## config.mk

```make
export PLATFORM = asap7
export DESIGN_NAME = qa_frame_release_flat
export DESIGN_NICKNAME = d
export VERILOG_FILES = /design/src/rtl/qa_frame_release_if.sv /design/src/rtl/qa_frame_release.sv /design/src/flat_wrapper.sv
export SDC_FILE = /design/constraint.sdc
export NUM_CORES = 1
export LEC_CHECK = 0
export ABC_AREA = 1
export BUFFER_PORTS_ARGS = -buffer_cell BUFx2_ASAP7_75t_R
export CORE_AREA = 2 2 20 20.2
export CORNER = BC
export CTS_BUF_LIST = BUFx16f_ASAP7_75t_R
export DETAILED_ROUTE_END_ITERATION = 10
export DIE_AREA = 0 0 22 22.2
export SLEW_MARGIN = 25
export SYNTH_ARGS = -nofsm -noshare
export SYNTH_HDL_FRONTEND = slang
export SYNTH_SLANG_ARGS = --single-unit
```

## constraint.sdc

```tcl
# times in ps, capacitances in fF
create_clock -name clk -period 500 [get_ports clk]
set_clock_uncertainty 15 [all_clocks]
set_input_delay 100 -clock clk [delete_from_list [all_inputs] [get_ports clk]]
set_output_delay 100 -clock clk [all_outputs]
set_load 0.5 [all_outputs]
```

## src/rtl/qa_frame_release_if.sv

```systemverilog
// Shared types and the release-write handshake interface for qa_frame_release.
// Address field widths here must match frame_reader.
package qa_frame_release_pkg;

    localparam int unsigned QA_LOG_FRAME_BASE_POINTER = 26;
    localparam int unsigned QA_LOG_FRAME_NUMBER       = 4;
    localparam int unsigned QA_LOG_FRAME_CHUNKS       = 2;
    localparam int unsigned ADDR_W  = QA_LOG_FRAME_BASE_POINTER + QA_LOG_FRAME_NUMBER
                                    + QA_LOG_FRAME_CHUNKS;
    localparam int unsigned MDATA_W = 16;
    localparam int unsigned DATA_W  = 512;
    localparam int unsigned RTYPE_W = 4;

    typedef logic [RTYPE_W-1:0] req_type_t;
    localparam req_type_t WR_LINE = 4'h1;
    localparam req_type_t RD_LINE = 4'h4;

    typedef struct packed {
        logic afu_en;
    } t_CSR_AFU_STATE;

    typedef struct packed {
        req_type_t            request_type;
        logic [ADDR_W-1:0]    address;
        logic [MDATA_W-1:0]   mdata;
    } tx_header_t;

    typedef struct packed {
        logic request;
    } arb_req_t;

    typedef struct packed {
        arb_req_t             read;
        arb_req_t             write;
        tx_header_t           read_header;
        tx_header_t           write_header;
        logic [DATA_W-1:0]    data;
    } frame_arb_t;

    typedef struct packed {
        logic reader_grant;
        logic writer_grant;
    } channel_grant_arb_t;

endpackage

interface qa_frame_release_if;
    import qa_frame_release_pkg::*;

    logic               release_frame;
    channel_grant_arb_t write_grant;
    frame_arb_t         frame_reader;

    modport master (output release_frame, output write_grant, input frame_reader);
    modport slave  (input release_frame, input write_grant, output frame_reader);
endinterface

```

## src/rtl/qa_frame_release.sv

```systemverilog
// Returns consumed read frames to the host: one header-line write per release pulse.
// Optional simulation checks are enabled by defining FRAME_RELEASE_DEBUG_EN.
module qa_frame_release
    import qa_frame_release_pkg::*;
#(
    parameter int unsigned MAX_PENDING            = 8,
    parameter int unsigned LOG_FRAME_BASE_POINTER = QA_LOG_FRAME_BASE_POINTER,
    parameter int unsigned LOG_FRAME_NUMBER       = QA_LOG_FRAME_NUMBER,
    parameter int unsigned LOG_FRAME_CHUNKS       = QA_LOG_FRAME_CHUNKS
) (
    input  logic                              clk,
    input  logic                              resetb,
    input  t_CSR_AFU_STATE                    csr,
    input  logic [LOG_FRAME_BASE_POINTER-1:0] frame_base_pointer,
    qa_frame_release_if.slave                 fr_if
);

    localparam int unsigned PEND_W = $clog2(MAX_PENDING + 1);

    logic [PEND_W-1:0]           pending_q, pending_d;
    logic [LOG_FRAME_NUMBER-1:0] frame_q, frame_d;
    logic                        req_q, req_d;
    logic                        grant_c;
    logic                        full_c;
    tx_header_t                  hdr_c;
    logic                        unused_c;

    assign unused_c = fr_if.write_grant.reader_grant;
    assign grant_c  = fr_if.write_grant.writer_grant & req_q;
    assign full_c   = (pending_q == PEND_W'(MAX_PENDING));

    // Pending count, frame pointer and registered request for the next cycle
    always_comb begin
        pending_d = pending_q;
        frame_d   = frame_q;
        req_d     = 1'b0;
        if (!csr.afu_en) begin
            pending_d = '0;
            frame_d   = '0;
        end else begin
            if (fr_if.release_frame && !grant_c && !full_c) begin
                pending_d = pending_q + PEND_W'(1);
            end else if (!fr_if.release_frame && grant_c) begin
                pending_d = pending_q - PEND_W'(1);
            end
            if (grant_c) begin
                frame_d = frame_q + LOG_FRAME_NUMBER'(1);
            end
            req_d = (pending_d != '0);
        end
    end

    always_ff @(posedge clk or posedge resetb) begin
        if (resetb) begin
            pending_q <= '0;
            frame_q   <= '0;
            req_q     <= 1'b0;
        end else begin
            pending_q <= pending_d;
            frame_q   <= frame_d;
            req_q     <= req_d;
        end
    end

    // Header targets chunk 0 of the oldest unreleased frame; all-zero while idle
    always_comb begin
        hdr_c = '0;
        if (req_q) begin
            hdr_c.request_type = WR_LINE;
            hdr_c.address      = ADDR_W'({frame_base_pointer, frame_q,
                                          {LOG_FRAME_CHUNKS{1'b0}}});
        end
    end

    always_comb begin
        fr_if.frame_reader               = '0;
        fr_if.frame_reader.write.request = req_q;
        fr_if.frame_reader.write_header  = hdr_c;
    end

`ifdef FRAME_RELEASE_DEBUG_EN
    always @(posedge clk) begin
        if (!resetb && csr.afu_en) begin
            if (grant_c) begin
                $display("qa_frame_release: frame %0d released, address %0h",
                         frame_q, hdr_c.address);
            end
            if (fr_if.release_frame && full_c) begin
                $error("qa_frame_release: release with %0d releases already pending",
                       MAX_PENDING);
            end
            if (fr_if.write_grant.writer_grant && !req_q) begin
                $error("qa_frame_release: write grant without a request");
            end
        end
    end
`endif

endmodule

```

## src/flat_wrapper.sv

```systemverilog
// flat-port wrapper written by rule: the top's interface ports become plain ports
module qa_frame_release_flat import qa_frame_release_pkg::*;
#(
    parameter int unsigned MAX_PENDING            = 8,
    parameter int unsigned LOG_FRAME_BASE_POINTER = QA_LOG_FRAME_BASE_POINTER,
    parameter int unsigned LOG_FRAME_NUMBER       = QA_LOG_FRAME_NUMBER,
    parameter int unsigned LOG_FRAME_CHUNKS       = QA_LOG_FRAME_CHUNKS
)
  (clk, resetb, csr, frame_base_pointer, fr_if_release_frame, fr_if_write_grant, fr_if_frame_reader);
  qa_frame_release_if fr_if_i ();
  input  logic clk;
  input  logic resetb;
  input  t_CSR_AFU_STATE csr;
  input  logic [LOG_FRAME_BASE_POINTER-1:0] frame_base_pointer;
  input wire logic [$bits(fr_if_i.release_frame)-1:0] fr_if_release_frame;
  input wire logic [$bits(fr_if_i.write_grant)-1:0] fr_if_write_grant;
  output wire logic [$bits(fr_if_i.frame_reader)-1:0] fr_if_frame_reader;
  assign fr_if_i.release_frame = fr_if_release_frame;
  assign fr_if_i.write_grant = fr_if_write_grant;
  assign fr_if_frame_reader = fr_if_i.frame_reader;
  qa_frame_release #(.MAX_PENDING(MAX_PENDING), .LOG_FRAME_BASE_POINTER(LOG_FRAME_BASE_POINTER), .LOG_FRAME_NUMBER(LOG_FRAME_NUMBER), .LOG_FRAME_CHUNKS(LOG_FRAME_CHUNKS)) u_core (.clk(clk), .resetb(resetb), .csr(csr), .frame_base_pointer(frame_base_pointer), .fr_if(fr_if_i));
endmodule
```

## asap7_excerpts/config.mk

```make
# Some lines of asap7/config.mk
# A value set with ?= is a default, which the design's own settings replace.
export DONT_USE_CELLS          = *x1p*_ASAP7* *xp*_ASAP7*
export DONT_USE_CELLS          += SDF* ICG*
export PLACE_DENSITY ?= 0.60
export MIN_ROUTING_LAYER       ?= M2
export MIN_CLK_ROUTING_LAYER   ?= M4
export MAX_ROUTING_LAYER       ?= M7
```

## asap7_excerpts/tech.lef

```lef
# Some lines of asap7/lef/asap7_tech_1x_201209.lef
LAYER M1
  TYPE ROUTING ;
  DIRECTION VERTICAL ;
  PITCH 0.036 ;
  WIDTH 0.018 ;
END M1
LAYER M2
  TYPE ROUTING ;
  DIRECTION HORIZONTAL ;
  WIDTH 0.018 ;
  PITCH 0.045 0.036 ;
END M2
LAYER M3
  TYPE ROUTING ;
  DIRECTION VERTICAL ;
  PITCH 0.036 ;
  WIDTH 0.018 ;
END M3
LAYER M4
  TYPE ROUTING ;
  DIRECTION HORIZONTAL ;
  PITCH 0.048 ;
  WIDTH 0.024 ;
END M4
LAYER M5
  TYPE ROUTING ;
  DIRECTION VERTICAL ;
  PITCH 0.048 ;
  WIDTH 0.024 ;
END M5
LAYER M6
  TYPE ROUTING ;
  DIRECTION HORIZONTAL ;
  PITCH 0.064 ;
  WIDTH 0.032 ;
END M6
LAYER M7
  TYPE ROUTING ;
  DIRECTION VERTICAL ;
  PITCH 0.064 ;
  WIDTH 0.032 ;
  TYPE ROUTING ;
  DIRECTION VERTICAL ;
END M7
# Some lines of asap7/lef/asap7sc7p5t_28_R_1x_220121a.lef
SITE asap7sc7p5t
  CLASS CORE ;
  SIZE 0.054 BY 0.270 ;
END asap7sc7p5t
```

## asap7_excerpts/setRC.tcl

```tcl
# Some lines of asap7/setRC.tcl
# kohm/um and fF/um, for estimates until the routed wires are extracted.
set_layer_rc -layer M2 -resistance 4.62311E-02 -capacitance 1.84542E-01
set_layer_rc -layer M3 -resistance 3.63251E-02 -capacitance 1.53955E-01
set_layer_rc -layer M4 -resistance 2.03083E-02 -capacitance 1.89434E-01
set_layer_rc -layer M5 -resistance 1.93005E-02 -capacitance 1.71593E-01
set_layer_rc -layer M6 -resistance 1.18619E-02 -capacitance 1.76146E-01
set_layer_rc -layer M7 -resistance 1.25311E-02 -capacitance 1.47030E-01
set_wire_rc -signal -resistance 3.23151E-02 -capacitance 1.73323E-01
set_wire_rc -clock -resistance 5.13971E-02 -capacitance 1.44549E-01
```

## asap7_excerpts/cells.lib

```liberty
/* An excerpt, not the whole library; the values are those that the flow read. Cells: for some kinds
   of gate, the type with the most total area after synthesis (run 1). Some cells of the worst setup
   path after synthesis (run 1) are included. Some of that path's arcs have their delay table, with
   only the index points near the path's slews and loads. Units and nominal conditions, the same in
   each file, are given once. Other cells, attributes and tables are omitted. */
/* asap7/lib/NLDM/asap7sc7p5t_INVBUF_RVT_FF_nldm_220122.lib.gz */
library (asap7sc7p5t_INVBUF_RVT_FF_nldm_211120) {
  delay_model : table_lookup;
  capacitive_load_unit (1,ff);
  leakage_power_unit : "1pW";
  time_unit : "1ps";
  voltage_unit : "1V";
  nom_temperature : 0;
  nom_voltage : 0.77;
  operating_conditions (PVT_0P77V_0C) {
    process : 1;
    temperature : 0;
    voltage : 0.77;
  }
  cell (BUFx2_ASAP7_75t_R) {
    area : 0.0729;
    leakage_power () {
      value : 86.9786;
    }
    pin (Y) {
      direction : output;
      function : "A";
      max_capacitance : 92.16;
    }
    pin (A) {
      direction : input;
      capacitance : 0.577042;
    }
  }
}
/* asap7/lib/NLDM/asap7sc7p5t_SIMPLE_RVT_FF_nldm_211120.lib.gz */
library (asap7sc7p5t_SIMPLE_RVT_FF_nldm_250407) {
  lu_table_template (delay_template_7x7) {
    variable_1 : input_net_transition;
    variable_2 : total_output_net_capacitance;
  }
  cell (AND2x2_ASAP7_75t_R) {
    area : 0.08748;
    cell_leakage_power : 91.3895;
    leakage_power () {
      value : 91.3895;
    }
    pin (Y) {
      direction : output;
      function : "(A * B)";
      max_capacitance : 92.16;
      timing () {
        related_pin : "B";
        timing_sense : positive_unate;
        timing_type : combinational;
        cell_rise (delay_template_7x7) {
          index_1 ("5, 10");
          index_2 ("1.44, 2.88, 5.76");
          values ( \
            "14.5526, 17.064, 21.3821", \
            "16.0074, 18.5079, 22.8394" \
          );
        }
      }
    }
    pin (A) {
      direction : input;
      capacitance : 0.565527;
    }
    pin (B) {
      direction : input;
      capacitance : 0.577011;
    }
  }
  cell (NAND2x1_ASAP7_75t_R) {
    area : 0.08748;
    cell_leakage_power : 73.0228;
    leakage_power () {
      value : 73.0228;
    }
    pin (Y) {
      direction : output;
      function : "(!A) + (!B)";
      max_capacitance : 46.08;
    }
    pin (A) {
      direction : input;
      capacitance : 1.07898;
    }
    pin (B) {
      direction : input;
      capacitance : 1.08055;
    }
  }
  cell (NOR2x1_ASAP7_75t_R) {
    area : 0.08748;
    cell_leakage_power : 45.8729;
    leakage_power () {
      value : 45.8729;
    }
    pin (Y) {
      direction : output;
      function : "(!A * !B)";
      max_capacitance : 46.08;
    }
    pin (A) {
      direction : input;
      capacitance : 1.08944;
    }
    pin (B) {
      direction : input;
      capacitance : 1.10419;
    }
  }
}
/* asap7/lib/NLDM/asap7sc7p5t_SEQ_RVT_FF_nldm_220123.lib */
library (asap7sc7p5t_SEQ_RVT_FF_nldm_220123) {
  cell (DFFASRHQNx1_ASAP7_75t_R) {
    area : 0.37908;
    leakage_power () {
      value : 190.671;
    }
    pin (QN) {
      direction : output;
      function : "IQN";
      max_capacitance : 46.08;
    }
    pin (CLK) {
      direction : input;
      capacitance : 0.503152;
    }
    pin (D) {
      direction : input;
      capacitance : 0.623429;
    }
    pin (RESETN) {
      direction : input;
      capacitance : 0.802909;
    }
    pin (SETN) {
      direction : input;
      capacitance : 1.16446;
    }
    ff (IQN,IQNN) {
      clear : "!SETN";
      clocked_on : "CLK";
      next_state : "!D";
      preset : "!RESETN";
    }
  }
}
```

**Cells and area after synthesis (run 1), for the excerpt's cell types**

Cells by type:

| cell | number | area of all instances (µm²) |
|---|---|---|
| BUFx2 | 590 | 43.011 |
| DFFASRHQNx1 | 9 | 3.412 |
| AND2x2 | 31 | 2.712 |
| NAND2x1 | 8 | 0.700 |
| NOR2x1 | 7 | 0.612 |
| types not in the excerpt (23) | 44 | 4.680 |
| all cells | 689 | 55.127 |

**Cell delays on the worst setup path before layout (run 1)**

Ideal clock, no wire load.

- Path kind: input to output
- Input arrival: 100.0 ps

Arc by arc:

| cell | timing arc | edges | input slew (ps) | output load (fF) | arc delay (ps) |
|---|---|---|---|---|---|
| AND2x2 | B->Y | rise->rise | 0.0 | 0.50 | 11.5 |

- Arrival: 111.5 ps
- Required time: 385.0 ps
- Path slack: 273.5 ps

==> flow_summary.json, run 1 <==
{
  "post-cts-setup-buffers": 0,
  "pwr-share-seq_pct": 15.6,
  "wl_per_cell_um": 2.222,
  "setup_ws_ps": 199.5,
  "end_kind": "output pin",
  "dr.pass1.iters": 3,
  "dp_hpwl_um": 1943,
  "yosysWarningCount": 1,
  "hold_path.startpoint": "u_core.frame_q[2]",
  "cp_num_buf_inv": 2,
  "layout_commonest_cell": "TIELOx1",
  "p_comb_share_pct": 47.1,
  "die-height_um": 22.20,
  "finalHoldViolCount": 0,
  "fp.dieW_um": 22,
  "ctsHoldBuffers": 0,
  "netlist_area_um2": 55.13,
  "clock_power_share_pct": 37.3,
  "synthTopCellsByArea": "BUFx2 78%, DFFASRHQNx1 6.2%, AND2x2 4.9%",
  "area_delta_synth_final_pct": -14.60,
  "setup_violations": 0,
  "r2r_cells": 7,
  "netlist.area_leader.share_pct": 78.02,
  "powerDensity_nw_per_um2": 3924,
  "nFillCells": 1319,
  "cts_buffer_depth": 2,
  "status": "finished clean",
  "clockRootBuffer": "BUFx16f",
  "ant_nets": 0,
  "max_cap_violations": 0,
  "via_per_inst": 3.725,
  "coreArea_um2": 319.5,
  "sw_frac_of_total_pct": 41.64,
  "worstReg2RegStart": "u_core.req_q",
  "drive_above_1_share_pct": 14.15,
  "ir_drop_mv": 1.440,
  "period_needed_ps": 300.5,
  "clk_latency_ps": 27,
  "timing.final.crit_share_pct": 60.09,
  "dpl-instance-area_um2": 46.07,
  "syn_avg_cell_area_um2": 0.08001,
  "design_area_um2": 47.08,
  "routabilityCongestion": 0.5267,
  "grt_max_degree": 30,
  "drtIter0Drc": 20,
  "cp_slowest_cell": "DFFASRHQNx1",
  "crit_arrival_ps": 185,
  "yosysSeqAreaShare_pct": 6.189,
  "cpLargestDelayFamily": "flip-flops",
  "layout_common_cells": "586 x TIELOx1, 62 x BUFx2, 31 x AND2x2",
  "cts_inserted_buffers": 3,
  "netlist_instances": 689,
  "ios": 650,
  "vias": 3308,
  "tritoncts": "built",
  "rows": 66,
  "drt_wl_total_um": 1973,
  "rr_endpoint": "u_core.req_q",
  "fmax_mhz": 3328,
  "cts_max_level": 1,
  "p_leak_nw": 11.67,
  "synth_seq_cells": 9,
  "final-max-slew-violation-count": 0,
  "synth.distinct_cells": 28,
  "clkSinkCount": 9,
  "gr-usage-all-layers_pct": 4.128,
  "worst_setup_path_start_kind": "flop",
  "r2r_slack_ps": 274,
  "hold_depth": 2,
  "crit_type": "reg -> out",
  "relSlewSlack_pct": 64.09,
  "worstPathCellList": "INVx8 -> AND2x2 -> BUFx2",
  "switchingPower_mw": 0.07692,
  "grt_pass1_wl_um": 2513,
  "drc": 0,
  "cp.required_ps": 385,
  "p_int_mw": 0.1078,
  "dp_worst_setup_slack_ps": 231.2,
  "grt_setup_unrepaired": "false",
  "diodes": 0,
  "crit_fanout": 29,
  "min_path_type": "reg -> reg",
  "synth_top_cell_by_area": "BUFx2",
  "start_util_pct": 17.26,
  "post_cts_resized": 0,
  "worst_pin_slew_ps": 114.9,
  "grt_pass1_vias": 3363,
  "nNetsFinal": 789,
  "dieArea_um2": 488.4,
  "cpPeakStageDelay_ps": 87,
  "fin_tns_setup_ps": 0,
  "port-buffer-count": 62,
  "overflow": 0,
  "clk_pin_slew_ps": 6,
  "hold_end": "u_core.frame_q[2]"
}
-- Yosys cell counts --
master	n
AND2x2	31
AND3x1	3
AO21x1	1
AO21x2	1
AOI211x1	1
AOI21x1	5
BUFx12f	1
BUFx2	590
BUFx3	1
DFFASRHQNx1	9
INVx1	9
INVx2	3
INVx8	1
NAND2x1	8
NAND2x2	1
NAND3x1	2
NOR2x1	7
NOR2x2	2
NOR3x1	1
NOR3x2	1
OA21x2	1
OAI21x1	4
OR3x1	1
OR5x1	1
TIEHIx1	1
TIELOx1	1
XOR2x1	1
XOR2x2	1
-- logic make-up after synthesis --
kind of cell | share of synthesized area, %
compound gates | 2.751
xor+xnor | 0.6083
buf+inv | 79.95
flops | 6.189
other cells | 0.1587
simple gates | 10.34
-- state kept, by name (all words and copies together), names as in the netlist --
signal and flops:
u_core.frame_q 4, u_core.pending_q 4, u_core.req_q 1
-- layer usage --
metal	global-route usage, %	wire (µm)	up-vias
M6	0.08836	4	0
M3	7.336	719	703
M5	2.750	320	10
M2	5.700	491	1200
M4	4.897	438	375
M1	-	-	1020
M7	0	0	-
-- worst reg2reg max path: stages (launching register included) --
cell and delay, ps:
DFFASRHQNx1 87, INVx8 24, AOI21x1 21, NAND2x1 10, NAND2x1 13, XOR2x1 20
NOR2x1 12, AOI21x1 9
-- final cells by class --
| class | instances | area [µm²] | share of cell area [%] |
|---|---|---|---|
| multi-input cells | 73 | 7.552 | 16.04 |
| repair buffers | 62 | 4.520 | 9.600 |
| inverters | 13 | 0.7144 | 1.517 |
| clock inverters | 1 | 0.04374 | 0.09291 |
| well taps | 132 | 3.849 | 8.176 |
| tie cells | 595 | 26.03 | 55.28 |
| clock buffers | 3 | 0.9623 | 2.044 |
| flip-flops and latches | 9 | 3.412 | 7.247 |
-- through the flow --
stage	utilization, %	cells	total power [mW]	hold slack (ps)
after global routing	14.74	888	0.1964	39.78
after detailed placement	14.42	884	0.1052	37.56
after floorplan	-	1282	0.1847	35.31
after CTS	14.74	888	0.1748	38.01
after global placement	14.42	884	0.1050	37.92
final	14.74	888	0.1847	38.49
-- power groups by stage --
stage / sequential (mW) / combinational [mW] / clock [mW]
2_1_floorplan: 0.0241 / 0.161 / 0
3_3_place_gp: 0.0290 / 0.0760 / 0
3_5_place_dp: 0.0290 / 0.0762 / 0
4_1_cts: 0.0288 / 0.0764 / 0.0696
5_1_grt: 0.0291 / 0.0962 / 0.0711
6_report: 0.0288 / 0.0870 / 0.0690
-- worst max path at each step --
| stage | cells after the start | start | endpoint | slack, ps |
|---|---|---|---|---|
| 5_1_grt | 3 | u_core.req_q | fr_if_frame_reader[547] | 195 |
| 3_3_place_gp | 3 | u_core.req_q | fr_if_frame_reader[550] | 231 |
| 4_1_cts | 3 | u_core.req_q | fr_if_frame_reader[547] | 202 |
| 6_report | 3 | u_core.req_q | fr_if_frame_reader[550] | 200 |
| 2_1_floorplan | 1 | frame_base_pointer[0] | fr_if_frame_reader[534] | 274 |
| 3_5_place_dp | 3 | u_core.req_q | fr_if_frame_reader[547] | 231 |
Note: power is estimated with default switching activity, not from simulation.
==> inputs of run 2 (changes only) <==
--- a/config.mk
+++ b/config.mk
@@ -5,13 +5,13 @@
 export SDC_FILE = /design/constraint.sdc
 export NUM_CORES = 1
 export LEC_CHECK = 0
-export ABC_AREA = 1
+export ABC_AREA = 0
 export BUFFER_PORTS_ARGS = -buffer_cell BUFx2_ASAP7_75t_R
-export CORE_AREA = 2 2 20 20.2
+export CORE_AREA = 2 2 20.5 20.7
 export CORNER = BC
 export CTS_BUF_LIST = BUFx16f_ASAP7_75t_R
 export DETAILED_ROUTE_END_ITERATION = 10
-export DIE_AREA = 0 0 22 22.2
+export DIE_AREA = 0 0 22.5 22.7
 export SLEW_MARGIN = 25
 export SYNTH_ARGS = -nofsm -noshare
 export SYNTH_HDL_FRONTEND = slang
==> constraint.sdc (replaced) <==
# times in ps, capacitances in fF
create_clock -name clk -period 290 [get_ports clk]
set_clock_uncertainty 15 [all_clocks]
set_input_delay 58 -clock clk [delete_from_list [all_inputs] [get_ports clk]]
set_output_delay 58 -clock clk [all_outputs]
set_load 0.5 [all_outputs]
==> run 2 against run 1 <==
- sequential share of layout area increased by 0.070 points
- area after synthesis decreased by 0.93%
- final area decreased by 0.96%
- clock power increased by 74%
- clock-buffer cell count unchanged
- synthesized cell count decreased by 0.58%
- sequential power increased by 50%
- non-clock buffer count increased by 1
- combinational power increased by 64%
- global-route usage decreased by 0.19 points
- wire length decreased by 2.1%
- via count increased by 0.18%
- critical path type unchanged
==> flow_summary.json, run 2 <==
{
  "status": "finished clean",
  "netlist_area_um2": 54.62,
  "routabilityCongestion": 0.5480,
  "relSlewSlack_pct": 69.57,
  "cts_max_level": 1,
  "final-max-slew-violation-count": 0,
  "nNetsFinal": 783,
  "period_needed_ps": 235.9,
  "coreArea_um2": 338.1,
  "synthTopCellsByCount": "592 x BUFx2, 27 x AND2x2, 9 x DFFASRHQNx1",
  "area_delta_synth_final_pct": -14.63,
  "clk_latency_ps": 27,
  "clkSinkCount": 9,
  "ir_drop_mv": 2.498,
  "yosysMostFrequentCell": "BUFx2",
  "synthTopCellsByArea": "BUFx2 79%, DFFASRHQNx1 6.2%, AND2x2 4.3%",
  "r2r_slack_ps": 92,
  "cp_num_cells": 3,
  "setup_violations": 0,
  "synth_xor_area_share_pct": 0.2936,
  "fin_tns_setup_ps": 0,
  "via_per_inst": 3.740,
  "crit_type": "reg -> out",
  "cp_num_buf_inv": 2,
  "syn_avg_cell_area_um2": 0.07973,
  "drc": 0,
  "grt_pass1_vias": 3368,
  "post_cts_resized": 0,
  "yosysSeqAreaShare_pct": 6.247,
  "timing.final.crit_share_pct": 81.36,
  "cts_inserted_buffers": 3,
  "ant_nets": 0,
  "wl_m3_um": 702,
  "max_cap_violations": 0,
  "worstPathCellList": "INVx2 -> AND2x2 -> BUFx2",
  "ys_async_sr_fraction_pct": 100.0,
  "worstReg2RegStart": "u_core.req_q",
  "end_kind": "output pin",
  "p_leak_nw": 11.39,
  "tritoncts": "built",
  "nFillCells": 1402,
  "drive_above_1_share_pct": 14.40,
  "synth-compound-area-share_pct": 4.271,
  "gr-usage-all-layers_pct": 3.936,
  "rr_endpoint": "u_core.req_q",
  "cp.required_ps": 217,
  "dr.pass1.iters": 3,
  "setup_ws_ps": 54.06,
  "layout_common_cells": "586 x TIELOx1, 62 x BUFx2, 27 x AND2x2",
  "cp_slowest_cell": "DFFASRHQNx1",
  "drt_wl_total_um": 1932,
  "wl_per_cell_um": 2.181,
  "ios": 650,
  "start_util_pct": 16.16,
  "powerDensity_nw_per_um2": 6577,
  "top_regs": "u_core.frame_q x4, u_core.pending_q x4, u_core.req_q x1",
  "cpPeakStageDelay_ps": 43,
  "worst_setup_path_start_kind": "flop",
  "grt_pass1_wl_um": 2513,
  "grt_setup_unrepaired": "false",
  "clk_pin_slew_ps": 6,
  "vias": 3314,
  "dp.cells": 882,
  "fmax_mhz": 4238,
  "synth_top_cell_by_area": "BUFx2",
  "final_cells": 886,
  "synth_comb_area_leader": "buffers and inverters",
  "dp_hpwl_um": 1879,
  "synth_seq_cells": 9,
  "crit_arrival_ps": 163,
  "cpLargestDelayFamily": "buffers and inverters",
  "fp.dieW_um": 22.50,
  "netlist_instances": 685,
  "grt_max_degree": 34,
  "rows": 68,
  "post-cts-setup-buffers": 0,
  "dpl-instance-area_um2": 45.62,
  "crit_fanout": 33,
  "clockRootBuffer": "BUFx16f",
  "finalHoldViolCount": 0,
  "wl_m2_um": 502,
  "utilization_pct": 13.79,
  "port-buffer-count": 62,
  "drtIter0Drc": 22,
  "layout_commonest_cell": "TIELOx1",
  "design_area_um2": 46.63,
  "synth.distinct_cells": 31,
  "wl_m4_um": 441,
  "cts_buffer_depth": 2,
  "r2r_cells": 4,
  "dieArea_um2": 510.8,
  "yosysWarningCount": 1,
  "netlist.area_leader.share_pct": 79.02,
  "synth_flop_cell": "DFFASRHQNx1",
  "die-height_um": 22.70,
  "yosys.area_share.simple_pct": 8.649,
  "overflow": 0,
  "worst_pin_slew_ps": 97.37,
  "dp_worst_setup_slack_ps": 85.60,
  "ctsHoldBuffers": 0,
  "synthAdderAreaFrac_pct": 0,
  "diodes": 0,
  "min_path_type": "in -> async"
}
## run 2: changes by cell type in the layout (fill, tap and decap cells not counted), moves of 3 or more
cell     change
AND2x2       -4
AOI21x1      -3
INVx1        -3
NAND2x1      -5
OA211x2      +5
OAI21x1      -3
## run 2: where the power goes
part	switching, mW	internal, mW	leakage (nW)
clock network	0.0254	0.0947	0.995
logic	0.0906	0.0529	9.46
registers	0.00695	0.0361	0.937
## run 2: worst max-delay path by stage
stage,from,to,slack (ps)
after global routing,u_core.req_q,fr_if_frame_reader[546],49
after global placement,u_core.req_q,fr_if_frame_reader[553],86
after detailed placement,u_core.req_q,fr_if_frame_reader[553],86
after CTS,u_core.req_q,fr_if_frame_reader[553],55
after floorplan,u_core.req_q,fr_if_frame_reader[551],94
final,u_core.req_q,fr_if_frame_reader[538],54
## run 2: layout make-up
cell class	count	area, µm²	area share [%]
clock buffers	3	0.9623	2.064
inverters	8	0.3937	0.8443
clock inverters	1	0.04374	0.09381
repair buffers	63	4.607	9.881
tie cells	595	26.03	55.82
multi-input cells	71	7.217	15.48
well taps	136	3.966	8.505
flip-flops and latches	9	3.412	7.317
## run 2: per-stage QoR
| stage | power (mW) | hold slack (ps) |
|---|---|---|
| 3_5_place_dp | 0.1689 | 39.81 |
| 3_3_place_gp | 0.1688 | 38.58 |
| 5_1_grt | 0.3276 | 29.21 |
| 4_1_cts | 0.2894 | 27.28 |
| 6_report | 0.3067 | 27.19 |
| 2_1_floorplan | 0.3036 | 35.16 |
## run 2: logic make-up after synthesis
| logic type | count (synthesis) |
|---|---|
| AND/OR/NAND/NOR | 51 |
| other | 2 |
| flip-flops | 9 |
| buffers and inverters | 603 |
| AO/OA/AOI/OAI | 19 |
| XOR/XNOR | 1 |
## run 2: metal layers
layer / up-vias / global-route usage [%] / share of wire, %
M2: 1232 / 5.813 / 26
M3: 690 / 6.761 / 36
M1: 1034 / - / -
M6: 0 / 0 / 0
M7: - / 0 / 0
M5: 0 / 2.313 / 15
M4: 358 / 4.907 / 23
==> inputs of run 3 (changes only) <==
--- a/config.mk
+++ b/config.mk
@@ -7,11 +7,11 @@
 export LEC_CHECK = 0
 export ABC_AREA = 0
 export BUFFER_PORTS_ARGS = -buffer_cell BUFx2_ASAP7_75t_R
-export CORE_AREA = 2 2 20.5 20.7
+export CORE_AREA = 2 2 20.1 20.3
 export CORNER = BC
 export CTS_BUF_LIST = BUFx16f_ASAP7_75t_R
 export DETAILED_ROUTE_END_ITERATION = 10
-export DIE_AREA = 0 0 22.5 22.7
+export DIE_AREA = 0 0 22.1 22.3
 export SLEW_MARGIN = 25
 export SYNTH_ARGS = -nofsm -noshare
 export SYNTH_HDL_FRONTEND = slang
==> constraint.sdc (replaced) <==
# times in ps, capacitances in fF
create_clock -name clk -period 190 [get_ports clk]
set_clock_uncertainty 15 [all_clocks]
set_input_delay 38 -clock clk [delete_from_list [all_inputs] [get_ports clk]]
set_output_delay 38 -clock clk [all_outputs]
set_load 0.5 [all_outputs]
==> run 3 against run 2 <==
- the run now ends with setup timing unresolved
- via count decreased by 0.33%
- core utilization increased by 0.80 points
- clock-buffer cell count unchanged
- global-route usage increased by 0.12 points
- first-iteration DRC count increased by 55%
- wire length decreased by 1.3%
- final area increased by 2.1%
- worst setup slack got worse by 56 ps
- sequential power increased by 45%
- final cell count increased by 0.79%
- highest routed layer unchanged
- sequential cell count unchanged
==> flow_summary.json, run 3 (same netlist as run 2, synthesis figures left out) <==
{
  "overflow": 0,
  "switchingPower_mw": 0.1937,
  "dieArea_um2": 492.8,
  "wl_m4_um": 415,
  "routabilityCongestion": 0.5242,
  "drc": 0,
  "p_comb_share_pct": 49.6,
  "fmax_mhz": 5203,
  "tritoncts": "built",
  "start_util_pct": 16.74,
  "port-buffer-count": 62,
  "fp.dieW_um": 22.10,
  "dp_hpwl_um": 1862,
  "p_total_mw": 0.4918,
  "dp.cells": 886,
  "p_leak_nw": 12.40,
  "via_per_inst": 3.699,
  "relSlewSlack_pct": 81.58,
  "grt_setup_unrepaired": "true",
  "layout_common_cells": "586 x TIELOx1, 61 x BUFx2, 27 x AND2x2",
  "nFillCells": 1352,
  "rows": 67,
  "nNetsFinal": 792,
  "worst_setup_path_start_kind": "flop",
  "ir_drop_mv": 2.324,
  "clkSinkCount": 9,
  "dp_worst_setup_slack_ps": 12.22,
  "utilization_pct": 14.59,
  "cts_inserted_buffers": 3,
  "m3_usage_pct": 6.900,
  "diodes": 0,
  "crit_fanout": 15,
  "layout_commonest_cell": "TIELOx1",
  "pwr-share-seq_pct": 12.7,
  "area_delta_synth_final_pct": -12.84,
  "timing.final.crit_share_pct": 101.2,
  "wl_m3_um": 704,
  "vias": 3303,
  "clock_power_share_pct": 37.7,
  "p_int_mw": 0.2981,
  "r2r_cells": 5,
  "grt_max_degree": 16,
  "final-max-slew-violation-count": 0,
  "grt_pass1_wl_um": 2494,
  "die-height_um": 22.30,
  "cts_max_level": 1,
  "drtIter0Drc": 34,
  "finalHoldViolCount": 0,
  "wl_m2_um": 526,
  "drive_above_1_share_pct": 15.55,
  "drt_wl_total_um": 1906,
  "clockRootBuffer": "BUFx16f",
  "r2r_slack_ps": 3,
  "ios": 650,
  "m2_usage_pct": 5.704,
  "worstReg2RegStart": "u_core.req_q",
  "ant_nets": 0,
  "cp.required_ps": 137,
  "failed_checks": "setup timing",
  "powerDensity_nw_per_um2": 10330,
  "grt_pass1_vias": 3398,
  "max_cap_violations": 0,
  "coreArea_um2": 326.3,
  "setup_ws_ps": -2.186,
  "status": "complete, but fails checks",
  "sw_frac_of_total_pct": 39.38,
  "end_kind": "output pin",
  "period_needed_ps": 192.2,
  "crit_type": "reg -> out",
  "worst_pin_slew_ps": 58.94,
  "clk_latency_ps": 28,
  "dr.pass1.iters": 3,
  "cts_buffer_depth": 2,
  "min_path_type": "in -> async",
  "fin_tns_setup_ps": -9.065,
  "top_regs": "u_core.frame_q x4, u_core.pending_q x4, u_core.req_q x1",
  "grt_use_m4_pct": 4.938,
  "ctsHoldBuffers": 0,
  "clk_pin_slew_ps": 6,
  "crit_arrival_ps": 139,
  "wl_per_cell_um": 2.134,
  "rr_endpoint": "u_core.frame_q[3]",
  "gr-usage-all-layers_pct": 4.058,
  "final_cells": 893,
  "setup_violations": 9,
  "worstSetupStartpoint": "u_core.req_q",
  "grt-busiest-layer": "M3"
}
## run 3: cell count changes in the layout (fill, tap and decap cells not counted)
cell	previous run	this run
NOR2x2	0	1
BUFx3	1	8
BUFx6f	0	3
NOR2x1	8	7
BUFx2	62	61
## run 3: how the worst max path moves through the flow
stage / to / slack, ps / cells after the start
final: fr_if_frame_reader[546] / -2 / 4
after global routing: fr_if_frame_reader[553] / -8 / 4
after CTS: fr_if_frame_reader[553] / -4 / 4
after detailed placement: fr_if_frame_reader[556] / 12 / 4
after global placement: fr_if_frame_reader[546] / 12 / 4
after floorplan: fr_if_frame_reader[551] / 14 / 4
## run 3: through the flow
step | cell area, µm² | hold WS (ps)
final | 47.60 | 7.358
after global routing | 47.60 | 8.406
after CTS | 47.60 | 6.530
after detailed placement | 46.15 | 36.23
after global placement | 46.15 | 35.76
after floorplan | 80.55 | 20.14
## run 3: power groups by stage
stage | clock network (mW) | registers (mW) | logic, mW
finish | 0.186 | 0.0623 | 0.244
global route | 0.189 | 0.0628 | 0.270
CTS | 0.185 | 0.0624 | 0.219
detailed placement | 0 | 0.0629 | 0.205
global placement | 0 | 0.0628 | 0.205
floorplan | 0 | 0.0615 | 0.402
## run 3: final cells by class
type / instances / area [µm²] / share of cell area (%)
Inverter: 8 / 0.3937 / 0.8270
Tap cell: 134 / 3.907 / 8.208
Sequential cell: 9 / 3.412 / 7.167
Clock inverter: 1 / 0.04374 / 0.09188
Multi-Input combinational cell: 71 / 7.275 / 15.28
Clock buffer: 3 / 0.9623 / 2.021
Timing Repair Buffer: 72 / 5.584 / 11.73
Tie cell: 595 / 26.03 / 54.67
## run 3: what timing repair did
action                     CTS  global route
pin swaps                    0             1
setup buffers                3             0
setup endpoints to repair   28            29
gates resized for setup      6             0
## run 3: layer usage
metal / share of wire, % / vias to the layer above
M1: - / 1052
M2: 28 / 1218
M3: 37 / 674
M4: 22 / 359
M5: 14 / 0
M6: 0 / 0
M7: 0 / -
## run 3: worst max-delay path, stage by stage, from the launching register on
cell	delay, ps
DFFASRHQNx1	44
INVx2	14
BUFx6f	18
AND2x2	17
BUFx2	13
